--- src/rtl/i2s_pkg.sv ---
// Shared constants and state encoding for the I2S / left-justified stream transmitter.
package i2s_pkg;

    localparam logic I2S_FMT_I2S = 1'b0;
    localparam logic I2S_FMT_LJ  = 1'b1;

    typedef enum logic {
        ST_IDLE = 1'b0,
        ST_RUN  = 1'b1
    } i2s_state_e;

endpackage

--- src/rtl/i2s_sample_fifo.sv ---
// First-word-fall-through sample FIFO with level output; the head word is visible on rd_data whenever not empty.
module i2s_sample_fifo #(
    parameter int WIDTH = 32,
    parameter int DEPTH = 8
) (
    input  logic                         clk,
    input  logic                         reset,
    input  logic                         push,
    input  logic [WIDTH-1:0]             wr_data,
    input  logic                         pop,
    output logic [WIDTH-1:0]             rd_data,
    output logic                         full,
    output logic                         empty,
    output logic [$clog2(DEPTH+1)-1:0]   level
);
    localparam int AW = $clog2(DEPTH);
    localparam int LW = $clog2(DEPTH + 1);

    logic [WIDTH-1:0] mem [DEPTH];
    logic [AW-1:0]    wr_ptr;
    logic [AW-1:0]    rd_ptr;
    logic             do_push;
    logic             do_pop;

    assign full    = (level == LW'(DEPTH));
    assign empty   = (level == '0);
    assign do_push = push && !full;
    assign do_pop  = pop && !empty;
    assign rd_data = mem[rd_ptr];

    always_ff @(posedge clk) begin
        if (do_push) begin
            mem[wr_ptr] <= wr_data;
        end
    end

    always_ff @(posedge clk) begin
        if (reset) begin
            wr_ptr <= '0;
            rd_ptr <= '0;
            level  <= '0;
        end else begin
            if (do_push) begin
                wr_ptr <= wr_ptr + AW'(1);
            end
            if (do_pop) begin
                rd_ptr <= rd_ptr + AW'(1);
            end
            if (do_push && !do_pop) begin
                level <= level + LW'(1);
            end else if (do_pop && !do_push) begin
                level <= level - LW'(1);
            end
        end
    end

endmodule

--- src/rtl/i2s_tx_stream.sv ---
// Parametrised I2S / left-justified stereo transmitter fed from a sample-pair FIFO.
// Optional underrun counter (cnt_clr_i, underrun_cnt_o) is built when I2S_TX_UNDERRUN_CNT_EN is defined.
//
// state   | meaning
// ST_IDLE | serialiser stopped, outputs 0, fmt_i tracked every cycle
// ST_RUN  | BCLK running, frames loaded from the FIFO at each b=0
module i2s_tx_stream
    import i2s_pkg::*;
#(
    parameter int SAMPLE_W   = 16,
    parameter int SLOT_W     = 32,
    parameter int BCLK_HALF  = 8,
    parameter int FIFO_DEPTH = 8
) (
    input  logic                               clk,
    input  logic                               reset,
    input  logic                               enable_i,
    input  logic                               fmt_i,
    input  logic                               s_valid_i,
    output logic                               s_ready_o,
    input  logic [SAMPLE_W-1:0]                l_sample_i,
    input  logic [SAMPLE_W-1:0]                r_sample_i,
    output logic [$clog2(FIFO_DEPTH+1)-1:0]    fifo_level_o,
    output logic                               underrun_o,
`ifdef I2S_TX_UNDERRUN_CNT_EN
    input  logic                               cnt_clr_i,
    output logic [15:0]                        underrun_cnt_o,
`endif
    output logic                               lrclk_o,
    output logic                               bclk_o,
    output logic                               dacdat_o
);
    localparam int FRAME_W = 2 * SLOT_W;
    localparam int DIV_W   = $clog2(BCLK_HALF);
    localparam int B_W     = $clog2(FRAME_W);

    i2s_state_e              state_q, state_d;
    logic [DIV_W-1:0]        div_q;
    logic [B_W-1:0]          b_q, b_next;
    logic [FRAME_W-1:0]      sreg_q, sreg_next, frame_word;
    logic                    bclk_q, lrclk_q, dacdat_q, lj_q, underrun_q, fmt_q;
    logic                    div_tc, frame_start, pop, underrun_evt;
    logic                    fifo_full, fifo_empty;
    logic [2*SAMPLE_W-1:0]   fifo_head;
    logic [SLOT_W-1:0]       l_slot, r_slot;

    i2s_sample_fifo #(
        .WIDTH (2 * SAMPLE_W),
        .DEPTH (FIFO_DEPTH)
    ) u_fifo (
        .clk     (clk),
        .reset   (reset),
        .push    (s_valid_i),
        .wr_data ({l_sample_i, r_sample_i}),
        .pop     (pop),
        .rd_data (fifo_head),
        .full    (fifo_full),
        .empty   (fifo_empty),
        .level   (fifo_level_o)
    );

    assign s_ready_o = !fifo_full;

    // Samples sit MSB-aligned in their slot, zero-padded below.
    assign l_slot     = SLOT_W'(fifo_head[2*SAMPLE_W-1:SAMPLE_W]) << (SLOT_W - SAMPLE_W);
    assign r_slot     = SLOT_W'(fifo_head[SAMPLE_W-1:0]) << (SLOT_W - SAMPLE_W);
    assign frame_word = fifo_empty ? '0 : {l_slot, r_slot};
    assign div_tc     = (div_q == DIV_W'(BCLK_HALF - 1));
    assign b_next     = (b_q == B_W'(FRAME_W - 1)) ? '0 : b_q + B_W'(1);
    assign sreg_next  = frame_start ? frame_word : (sreg_q << 1);

    always_ff @(posedge clk) begin
        if (reset) begin
            state_q <= ST_IDLE;
        end else begin
            state_q <= state_d;
        end
    end

    always_comb begin
        state_d = state_q;
        case (state_q)
            ST_IDLE: if (enable_i)  state_d = ST_RUN;
            ST_RUN:  if (!enable_i) state_d = ST_IDLE;
            default: state_d = ST_IDLE;
        endcase
    end

    always_comb begin
        frame_start = 1'b0;
        if (enable_i) begin
            if (state_q == ST_IDLE) begin
                frame_start = 1'b1;
            end else if (div_tc && bclk_q && (b_next == '0)) begin
                frame_start = 1'b1;
            end
        end
        pop          = frame_start && !fifo_empty;
        underrun_evt = frame_start && fifo_empty;
    end

    always_ff @(posedge clk) begin
        if (reset) begin
            div_q      <= '0;
            b_q        <= '0;
            sreg_q     <= '0;
            lj_q       <= 1'b0;
            bclk_q     <= 1'b0;
            lrclk_q    <= 1'b0;
            dacdat_q   <= 1'b0;
            underrun_q <= 1'b0;
            fmt_q      <= I2S_FMT_I2S;
        end else if (!enable_i) begin
            div_q      <= '0;
            b_q        <= '0;
            sreg_q     <= '0;
            lj_q       <= 1'b0;
            bclk_q     <= 1'b0;
            lrclk_q    <= 1'b0;
            dacdat_q   <= 1'b0;
            underrun_q <= 1'b0;
            fmt_q      <= fmt_i;
        end else begin
            underrun_q <= underrun_evt;
            if (state_q == ST_IDLE) begin
                div_q    <= '0;
                b_q      <= '0;
                bclk_q   <= 1'b0;
                lrclk_q  <= 1'b0;
                sreg_q   <= sreg_next;
                lj_q     <= sreg_next[FRAME_W-1];
                // lj_q is still 0 here, so I2S period 0 of the first frame is 0.
                dacdat_q <= (fmt_i == I2S_FMT_LJ) ? sreg_next[FRAME_W-1] : lj_q;
                fmt_q    <= fmt_i;
            end else if (div_tc) begin
                div_q  <= '0;
                bclk_q <= !bclk_q;
                if (bclk_q) begin
                    b_q      <= b_next;
                    sreg_q   <= sreg_next;
                    lj_q     <= sreg_next[FRAME_W-1];
                    lrclk_q  <= (b_next >= B_W'(SLOT_W));
                    dacdat_q <= (fmt_q == I2S_FMT_LJ) ? sreg_next[FRAME_W-1] : lj_q;
                end
            end else begin
                div_q <= div_q + DIV_W'(1);
            end
        end
    end

    assign bclk_o     = bclk_q;
    assign lrclk_o    = lrclk_q;
    assign dacdat_o   = dacdat_q;
    assign underrun_o = underrun_q;

`ifdef I2S_TX_UNDERRUN_CNT_EN
    always_ff @(posedge clk) begin
        if (reset || cnt_clr_i) begin
            underrun_cnt_o <= '0;
        end else if (underrun_evt && (underrun_cnt_o != 16'hFFFF)) begin
            underrun_cnt_o <= underrun_cnt_o + 16'd1;
        end
    end
`endif

endmodule

--- config.mk ---
export PLATFORM = ihp-sg13g2
export DESIGN_NAME = i2s_tx_stream
export DESIGN_NICKNAME = d
export VERILOG_FILES = /design/src/rtl/i2s_pkg.sv /design/src/rtl/i2s_sample_fifo.sv /design/src/rtl/i2s_tx_stream.sv
export SDC_FILE = /design/constraint.sdc
export NUM_CORES = 1
export LEC_CHECK = 0
export ABC_AREA = 1
export BUFFER_PORTS_ARGS = -buffer_cell sg13g2_buf_2
export CAP_MARGIN = 20
export CORE_ASPECT_RATIO = 1.1
export CORE_MARGIN = 20
export CORE_UTILIZATION = 61
export DETAILED_ROUTE_END_ITERATION = 8
export PLACE_DENSITY = 0.8
export SYNTH_ARGS = -nofsm -noshare
export SYNTH_HDL_FRONTEND = slang
export SYNTH_HIERARCHICAL = 1
export SYNTH_SLANG_ARGS = --single-unit
--- constraint.sdc ---
create_clock -name clk -period 1.9 [get_ports clk]
set_clock_uncertainty 0.1 [all_clocks]
set_input_delay 0.38 -clock clk [delete_from_list [all_inputs] [get_ports clk]]
set_output_delay 0.38 -clock clk [all_outputs]
set_load 0.02 [all_outputs]
==> summary.md, run 1 <==
| Metric | Value |
|---|---|
| Clock slew at reported path FFs | 20 ps |
| Fraction of layout cells with a size suffix above 1 | 8.75% |
| Critical path endpoint category | register |
| CP Launch Type | register |
| R2r endpoint | sreg_q[59] |
| Largest net degree at the start of global routing | 9 |
| Critical Path RT | between 1500 and 2000 ps |
| Root buffer cell | buf_8 |
| Nets | 2295 |
| Vias | 13200 |
| Worst Hold Class | in2reg |
| Hold Startpoint | reset |
| Post-Syn Area per Cell | 16.4 um^2 |
| Finished Cell Area | 34200 um^2 |
| Final setup vio count | 0 |
| Routed wire length | 52300 um |
| Seq/Total Area, Yosys | between 50% and 60% |
| Vias/cell | a little under 6 |
| WL/cell | 23.1 um |
| Top cells by area, synth | dfrbpq_1, o21ai_1, nand2_1, a21oi_1, nor2_1 |
| Layout Area Growth over Synthesis | 18.9% |
| Final period utilization | between 90% and 100% |
| Fin cells | approximately 2300 |
| Top-Level Pins | between 40 and 50 |
| Tmin final | around 1700 ps |
| R2R depth | 10 |
| GR Util All Layers | between 10 and 15% |
| Ant diodes | 0 |
| Rel. slew slack | 88.4% |
| RSZ-0062 raised after global routing | no |
| Max-fanout violation count | 0 |
| Setup WS pre-CTS | ~150 ps |
| Std cell rows | ~60 |
| Largest area contributor in the netlist | dfrbpq_1 |
| Initial core utilization | a little over three fifths |
| Worst Slack Setup Final | between 150 and 200 ps |
| Total congestion overflow | 0 |
| Pwr Density | around 560 nW/um^2 |
| Dpl cells | ~2200 |
| DRC Markers | 0 |
| Hold path depth | 2 |
| CTS tree | done |
| First-pass GRT wire length | around 83000 um |
| WP data arrival | 1810 ps |
| Core area | 46000 um^2 |
| Max_cap viols | 0 |
| Synthesized cell area | approximately 29000 um^2 |
| Hold path endpoint | fmt_q |
| Port bufs | 45 |
| Final TNS setup | 0 ps |
| Later-pin clock latency in the skew report | ~320 ps |
| DP Wirelength | between 30000 and 40000 um |
| Final Hold Fails | 0 |
| Synth top area share | between 50% and 60% |
| CTS Buf Count | 51 |
| #FFs+latches synth | between 300 and 400 |
| Die Area | about 66000 um^2 |
| # Taps | 0 |
| Critical path class | reg2reg |
| Die height | 268 um |
| Max VDD drop | 6.47 mV |
| Status | finished, final reports clean |
| Sink Count | roughly 330 |
| Worst slew pin tran | between 200 and 300 ps |
| Initial antenna violation count | 0 |
| Vias in the first global route | around 13000 |
| Clk buf depth | 3 |
| FMAX | 0.581 GHz |
| Flop-to-flop setup slack | 180 ps |
| Yosys warns | 4 |
| Syn Inst Count | approximately 1700 |
| DRC marker count from the first detailed-route iteration | roughly 690 |
| Final GP Congestion | about 0.47 |
| Max-slew violations | 0 |
| Synth cell types | 31 |
| Layout Utilization | between 70% and 80% |
| CP Max Fanout | 8 |
| CTS H-tree lvls | 3 |
| Dpl cell area | around 32000 um^2 |
| Die W | 247 um |
| Antenna viol nets, final | 0 |
| Pre-antenna DRT Iters | 5 |
| Leak | around 950 nW |
==> power by group <==
| part | switching [mW] | internal [mW] |
|---|---|---|
| Sequential | 0.405 | 10.9 |
| Clock | 2.02 | 4.07 |
| Combinational | 1.12 | 0.696 |
| Total | 3.55 | 15.7 |
==> worst max-delay path, cell delays in order, from the launching register on <==
cell	delay [ps]
dfrbpq_1	260
inv_1	170
buf_4	170
buf_1	200
buf_1	180
a21oi_1	100
o21ai_1	70
o21ai_1	70
mux2_1	160
nand2_2	50
a21oi_1	50
==> worst max-delay path by stage <==
stage / from / to
global placement: s_valid_i / u_fifo/mem[5][16]
finish: register / sreg_q[59]
CTS: register / sreg_q[48]
global route: register / sreg_q[59]
detailed placement: s_valid_i / u_fifo/mem[5][16]
floorplan: bclk_o / register
==> stage by stage <==
stage / hold slack [ps] / power (mW)
after global routing: 101 / 19.8
after CTS: 102 / 19.3
after floorplan: 159 / 12.7
after global placement: 170 / 13.1
final: 131 / 19.3
after detailed placement: 181 / 13.2
==> state kept, by name, indices dropped and copies added (netlist names), named ones only <==
register / flops
u_fifo/level: 4
dacdat_o: 1
div_q: 3
u_fifo/rd_ptr: 3
state_q: 1
lj_q: 1
bclk_o: 1
sreg_q: 47
lrclk_o: 1
b_q: 5
u_fifo/wr_ptr: 3
fmt_q: 1
u_fifo/mem: 256
underrun_o: 1
==> layout make-up <==
cell class	count	area [um^2]
Tie cell	331	2400
Timing Repair Buffer	259	2190
Inverter	126	688
Multi-Input combinational cell	1158	10300
Sequential cell	331	16200
Fill cell	2021	11800
Clock buffer	58	2430
==> metal layers <==
layer | part of all wire [%] | routed length [um] | track usage, %
Metal2 | 53 | 28000 | 26.7
Metal3 | 42 | 22000 | 15.5
Metal4 | 4.4 | 2290 | 0.0131
Metal5 | 0.057 | 30 | 0
==> cells by family (layout without fill, tap and decap cells) <==
logic type                count (synthesis)  after routing  share of synthesized area [%]
other                                     2            331                         0.0505
muxes                                    32             32                           2.02
AOI/OAI and AO/OA                       641            641                           20.3
and+or+nand+nor                         484            484                           13.3
xor gates and xnor gates                  1              1                         0.0505
buffers and inverters                   258            443                           7.87
DFF                                     331            331                           56.4
==> synth_stat cells <==
| cell type | count |
|---|---|
| a21oi_2 | 2 |
| and2_1 | 2 |
| a21oi_1 | 151 |
| mux2_1 | 32 |
| nor3_1 | 10 |
| tiehi | 2 |
| buf_8 | 13 |
| buf_16 | 1 |
| buf_4 | 48 |
| nor2_2 | 4 |
| nand2_1 | 265 |
| nand4_1 | 4 |
| buf_2 | 10 |
| xor2_1 | 1 |
| inv_1 | 125 |
| nor2b_2 | 4 |
| nor2_1 | 116 |
| a22oi_1 | 1 |
| nand3_1 | 26 |
| a221oi_1 | 2 |
| inv_2 | 1 |
| buf_1 | 60 |
| nand2b_1 | 2 |
| nand2b_2 | 1 |
| dfrbpq_1 | 331 |
| nor3_2 | 2 |
| nor2b_1 | 7 |
| nand3b_1 | 1 |
| and3_1 | 1 |
| o21ai_1 | 485 |
| nand2_2 | 39 |
==> cells in the final DEF (no fill, tap or decap) <==
cell and count:
nor2_2 4, nand2b_1 2, buf_4 18, buf_1 172, nor2b_1 7, buf_2 65, a221oi_1 2, nor3_1 10
nand2_1 265, xor2_1 1, buf_8 13, inv_1 125, nor2b_2 4, nor2_1 116, dfrbpq_1 331, nand4_1 4
buf_16 49, mux2_1 32, a21oi_2 2, tiehi 331, nand3b_1 1, nand3_1 26, o21ai_1 485, inv_2 1
nor3_2 2, and2_1 2, a21oi_1 151, a22oi_1 1, nand2b_2 1, nand2_2 39, and3_1 1
==> timing repair <==
action                     4_1_cts  5_1_grt
setup buffers                    0        2
resized for setup                0        1
setup endpoints to repair        0        7
hold buffers                     0        0
(Power assumes the default switching activity.)
==> inputs of run 2 (changes only) <==
Settings changed: CORE_UTILIZATION 61 to 66, PLACE_DENSITY 0.8 to 0.86.
Clock period 1.9 ns to 2 ns, I/O delays scaled along.
==> summary.md, run 2 (synthesis gave the netlist of run 1 again) <==
| Metric | Value |
|---|---|
| Status | finished, final reports clean (unchanged) |
| Post-CTS setup buffer count | 0 (unchanged) |
| Largest net degree at the start of global routing | 9 (unchanged) |
| Die height | 259 um (was 268 um) |
| Routed wire length | 52800 um (was 52300 um) |
| Flop pwr share | 59.0% (was 58.9%) |
| Vias in the first global route | 13000 (was 12800) |
| Final period utilization | 91.8% (was 90.6%) |
| Vias/cell | 5.90 (was 5.82) |
| Nets | 2281 (was 2295) |
| Fraction of layout cells with a size suffix above 1 | 7.56% (was 8.75%) |
| Pwr Density | 540 nW/um^2 (was 563 nW/um^2) |
| First-pass GRT wire length | 84400 um (was 82900 um) |
| Max VDD drop | 6.61 mV (was 6.47 mV) |
| Resize count post-CTS | 0 (unchanged) |
| Crit path cell chain | inv_1 > buf_1 > buf_1 > buf_1 > a21oi_1 > o21ai_1 > o21ai_1 > mux2_1 > nand2_2 > a21oi_1 (was inv_1 > buf_4 > buf_1 > buf_1 > a21oi_1 > o21ai_1 > o21ai_1 > mux2_1 > nand2_2 > a21oi_1) |
| Net switching power | 3.38 mW (was 3.55 mW) |
| CTS tree | done (unchanged) |
| Critical-path cell with the highest stage delay | buf_1 (was dfrbpq_1) |
| Critical path class | reg2reg (unchanged) |
| WP data arrival | 1930 ps (was 1810 ps) |
| Critical Path RT | 2090 ps (was 1990 ps) |
| DRC Markers | 0 (unchanged) |
| Final TNS setup | 0 ps (unchanged) |
| CP Max Fanout | 8 (unchanged) |
| Metal4 usage | 0.408% (was 0.0131%) |
| Hold Startpoint | reset (unchanged) |
| Die W | 239 um (was 247 um) |
| Multi-input logic area | 10300 um^2 (unchanged) |
| Max-fanout violation count | 0 (unchanged) |
| Worst Hold Class | in2reg (unchanged) |
| CP Launch Type | register (unchanged) |
| CP Buf/Inv Count | 4 (unchanged) |
| Layout Utilization | 79.2% (was 74.3%) |
| Vias | 13300 (was 13200) |
| Top-Level Pins | 46 (unchanged) |
| CTS Buf Count | 51 (unchanged) |
| Antenna viol nets, final | 0 (unchanged) |
| Std cell rows | 57 (was 59) |
| Die Area | 61900 um^2 (was 66100 um^2) |
| Sink Count | 331 (unchanged) |
| Root buffer cell | buf_8 (unchanged) |
| Register area | 16200 um^2 (unchanged) |
| CP max stage delay | 240 ps (was 260 ps) |
| Largest Register | u_fifo/mem (unchanged) |
| DP Wirelength | 38500 um (was 38200 um) |
| Final GP Congestion | 0.481 (was 0.474) |
| Fin cells | 2249 (was 2263) |
| Metal3 Usage GRT | 16.1% (was 15.5%) |
| Max_cap viols | 0 (unchanged) |
| Hold path depth | 2 (unchanged) |
| Port bufs | 45 (unchanged) |
| Hold path endpoint | fmt_q (unchanged) |
| FMAX | 0.544 GHz (was 0.581 GHz) |
| Combinational power share | 9.4% (about the same) |
| Layout Area Growth over Synthesis | 17.9% (was 18.9%) |
| Flop-to-flop setup slack | 160 ps (was 180 ps) |
| Worst slew pin tran | 296 ps (was 291 ps) |
| Later-pin clock latency in the skew report | 320 ps (about the same) |
| Critical path endpoint category | register (unchanged) |
| Pwr Total | 18.3 mW (was 19.3 mW) |
| Int Pwr | 14.9 mW (was 15.7 mW) |
| R2R depth | 10 (unchanged) |
| Rel. slew slack | 88.2% (was 88.4%) |
| Metal2 track demand over resource | 30.2% (was 26.7%) |
| Final-layout fill cell count | 1697 (was 2021) |
| Switching share of power | 18.5% (was 18.4%) |
| DRC marker count from the first detailed-route iteration | 928 (was 685) |
| Clk buf depth | 3 (unchanged) |
| GR Util All Layers | 11.2% (was 10.3%) |
| Pre-antenna DRT Iters | 5 (unchanged) |
| Dpl cell area | 31500 um^2 (was 31700 um^2) |
| # Taps | 0 (unchanged) |
| CTS H-tree lvls | 3 (unchanged) |
| Final Hold Fails | 0 (unchanged) |
| Clock share of power | 31.6% (about the same) |
| Largest regs | u_fifo/mem: 256 flops, sreg_q: 47 flops, b_q: 5 flops (unchanged) |
| Worst Slack Setup Final | 163 ps (was 178 ps) |
| R2r endpoint | sreg_q[24] (was sreg_q[59]) |
| Worst hold slack | 132 ps (was 131 ps) |
| Dpl cells | 2191 (was 2203) |
| CP most frequent cell | buf_1 |
| Hold buffers post-CTS | 0 (unchanged) |
| Leak | 786 nW (was 954 nW) |
| Final setup vio count | 0 (unchanged) |
| Finished Cell Area | 33900 um^2 (was 34200 um^2) |
| Ant diodes | 0 (unchanged) |
| Max-slew violations | 0 (unchanged) |
| RSZ-0062 raised after global routing | no (unchanged) |
| Tmin final | 1840 ps (was 1720 ps) |
| Top delay family on crit path | buffers and inverters (unchanged) |
| Clock slew at reported path FFs | 30 ps (was 20 ps) |
| Initial core utilization | 67.2% (was 62.5%) |
| Most frequent cells in the layout | o21ai_1, dfrbpq_1, tiehi (unchanged) |
| Most common cell after layout, fill and taps aside | o21ai_1 (unchanged) |
| Initial antenna violation count | 0 (unchanged) |
| Number of flip-flops in the largest register | 256 (unchanged) |
| GRT busiest layer | Metal2 (unchanged) |
| Total congestion overflow | 0 (unchanged) |
| WL/cell | 23.5 um (was 23.1 um) |
| Setup WS pre-CTS | 165 ps (was 154 ps) |
| Core area | 42800 um^2 (was 46000 um^2) |
[run 2: changes by cell type in the layout (fill, tap and decap cells not counted), sizes merged]
| cell | previous run | this run |
|---|---|---|
| buf | 317 | 303 |
[run 2: layout make-up]
type | instances | share of cell area (%)
multi-input combinational | 1158 | 30.3
inverter | 126 | 2.03
clock buffer | 58 | 7.18
sequential | 331 | 47.8
tie | 331 | 7.09
timing repair buffer | 245 | 5.61
[run 2: power by group through the flow]
stage                     Clock (mW)  Combinational (mW)  Sequential (mW)
after floorplan                    0                1.31             10.7
after global placement             0                1.56             10.8
after detailed placement           0                1.65             10.8
after CTS                       5.81                1.68             10.8
after global routing            6.03                1.94             10.9
final                           5.79                1.72             10.8
[run 2: metal layers]
layer | routed length, um | vias up
Metal4 | 2740 | 8
Metal2 | 28700 | 6022
Metal5 | 32 | -
Metal3 | 21400 | 484
Metal1 | - | 6763
[run 2: how the worst max path moves through the flow]
stage	slack (ps)	start	end	cells past startpoint
final	160	register	sreg_q[24]	10
after global routing	30	register	sreg_q[24]	10
after CTS	170	register	sreg_q[24]	10
after detailed placement	170	s_valid_i	u_fifo/mem[0][3]	8
after global placement	250	register	sreg_q[22]	9
after floorplan	370	bclk_o	register	16
[run 2: worst reg2reg max path: cells and delay by family (launching register included)]
family                 cells  stage delay, ps
AO/OA/AOI/OAI              4             370
multiplexers               1             160
flip-flops                 1             210
AND/OR/NAND/NOR            1              40
buffers and inverters      4             850
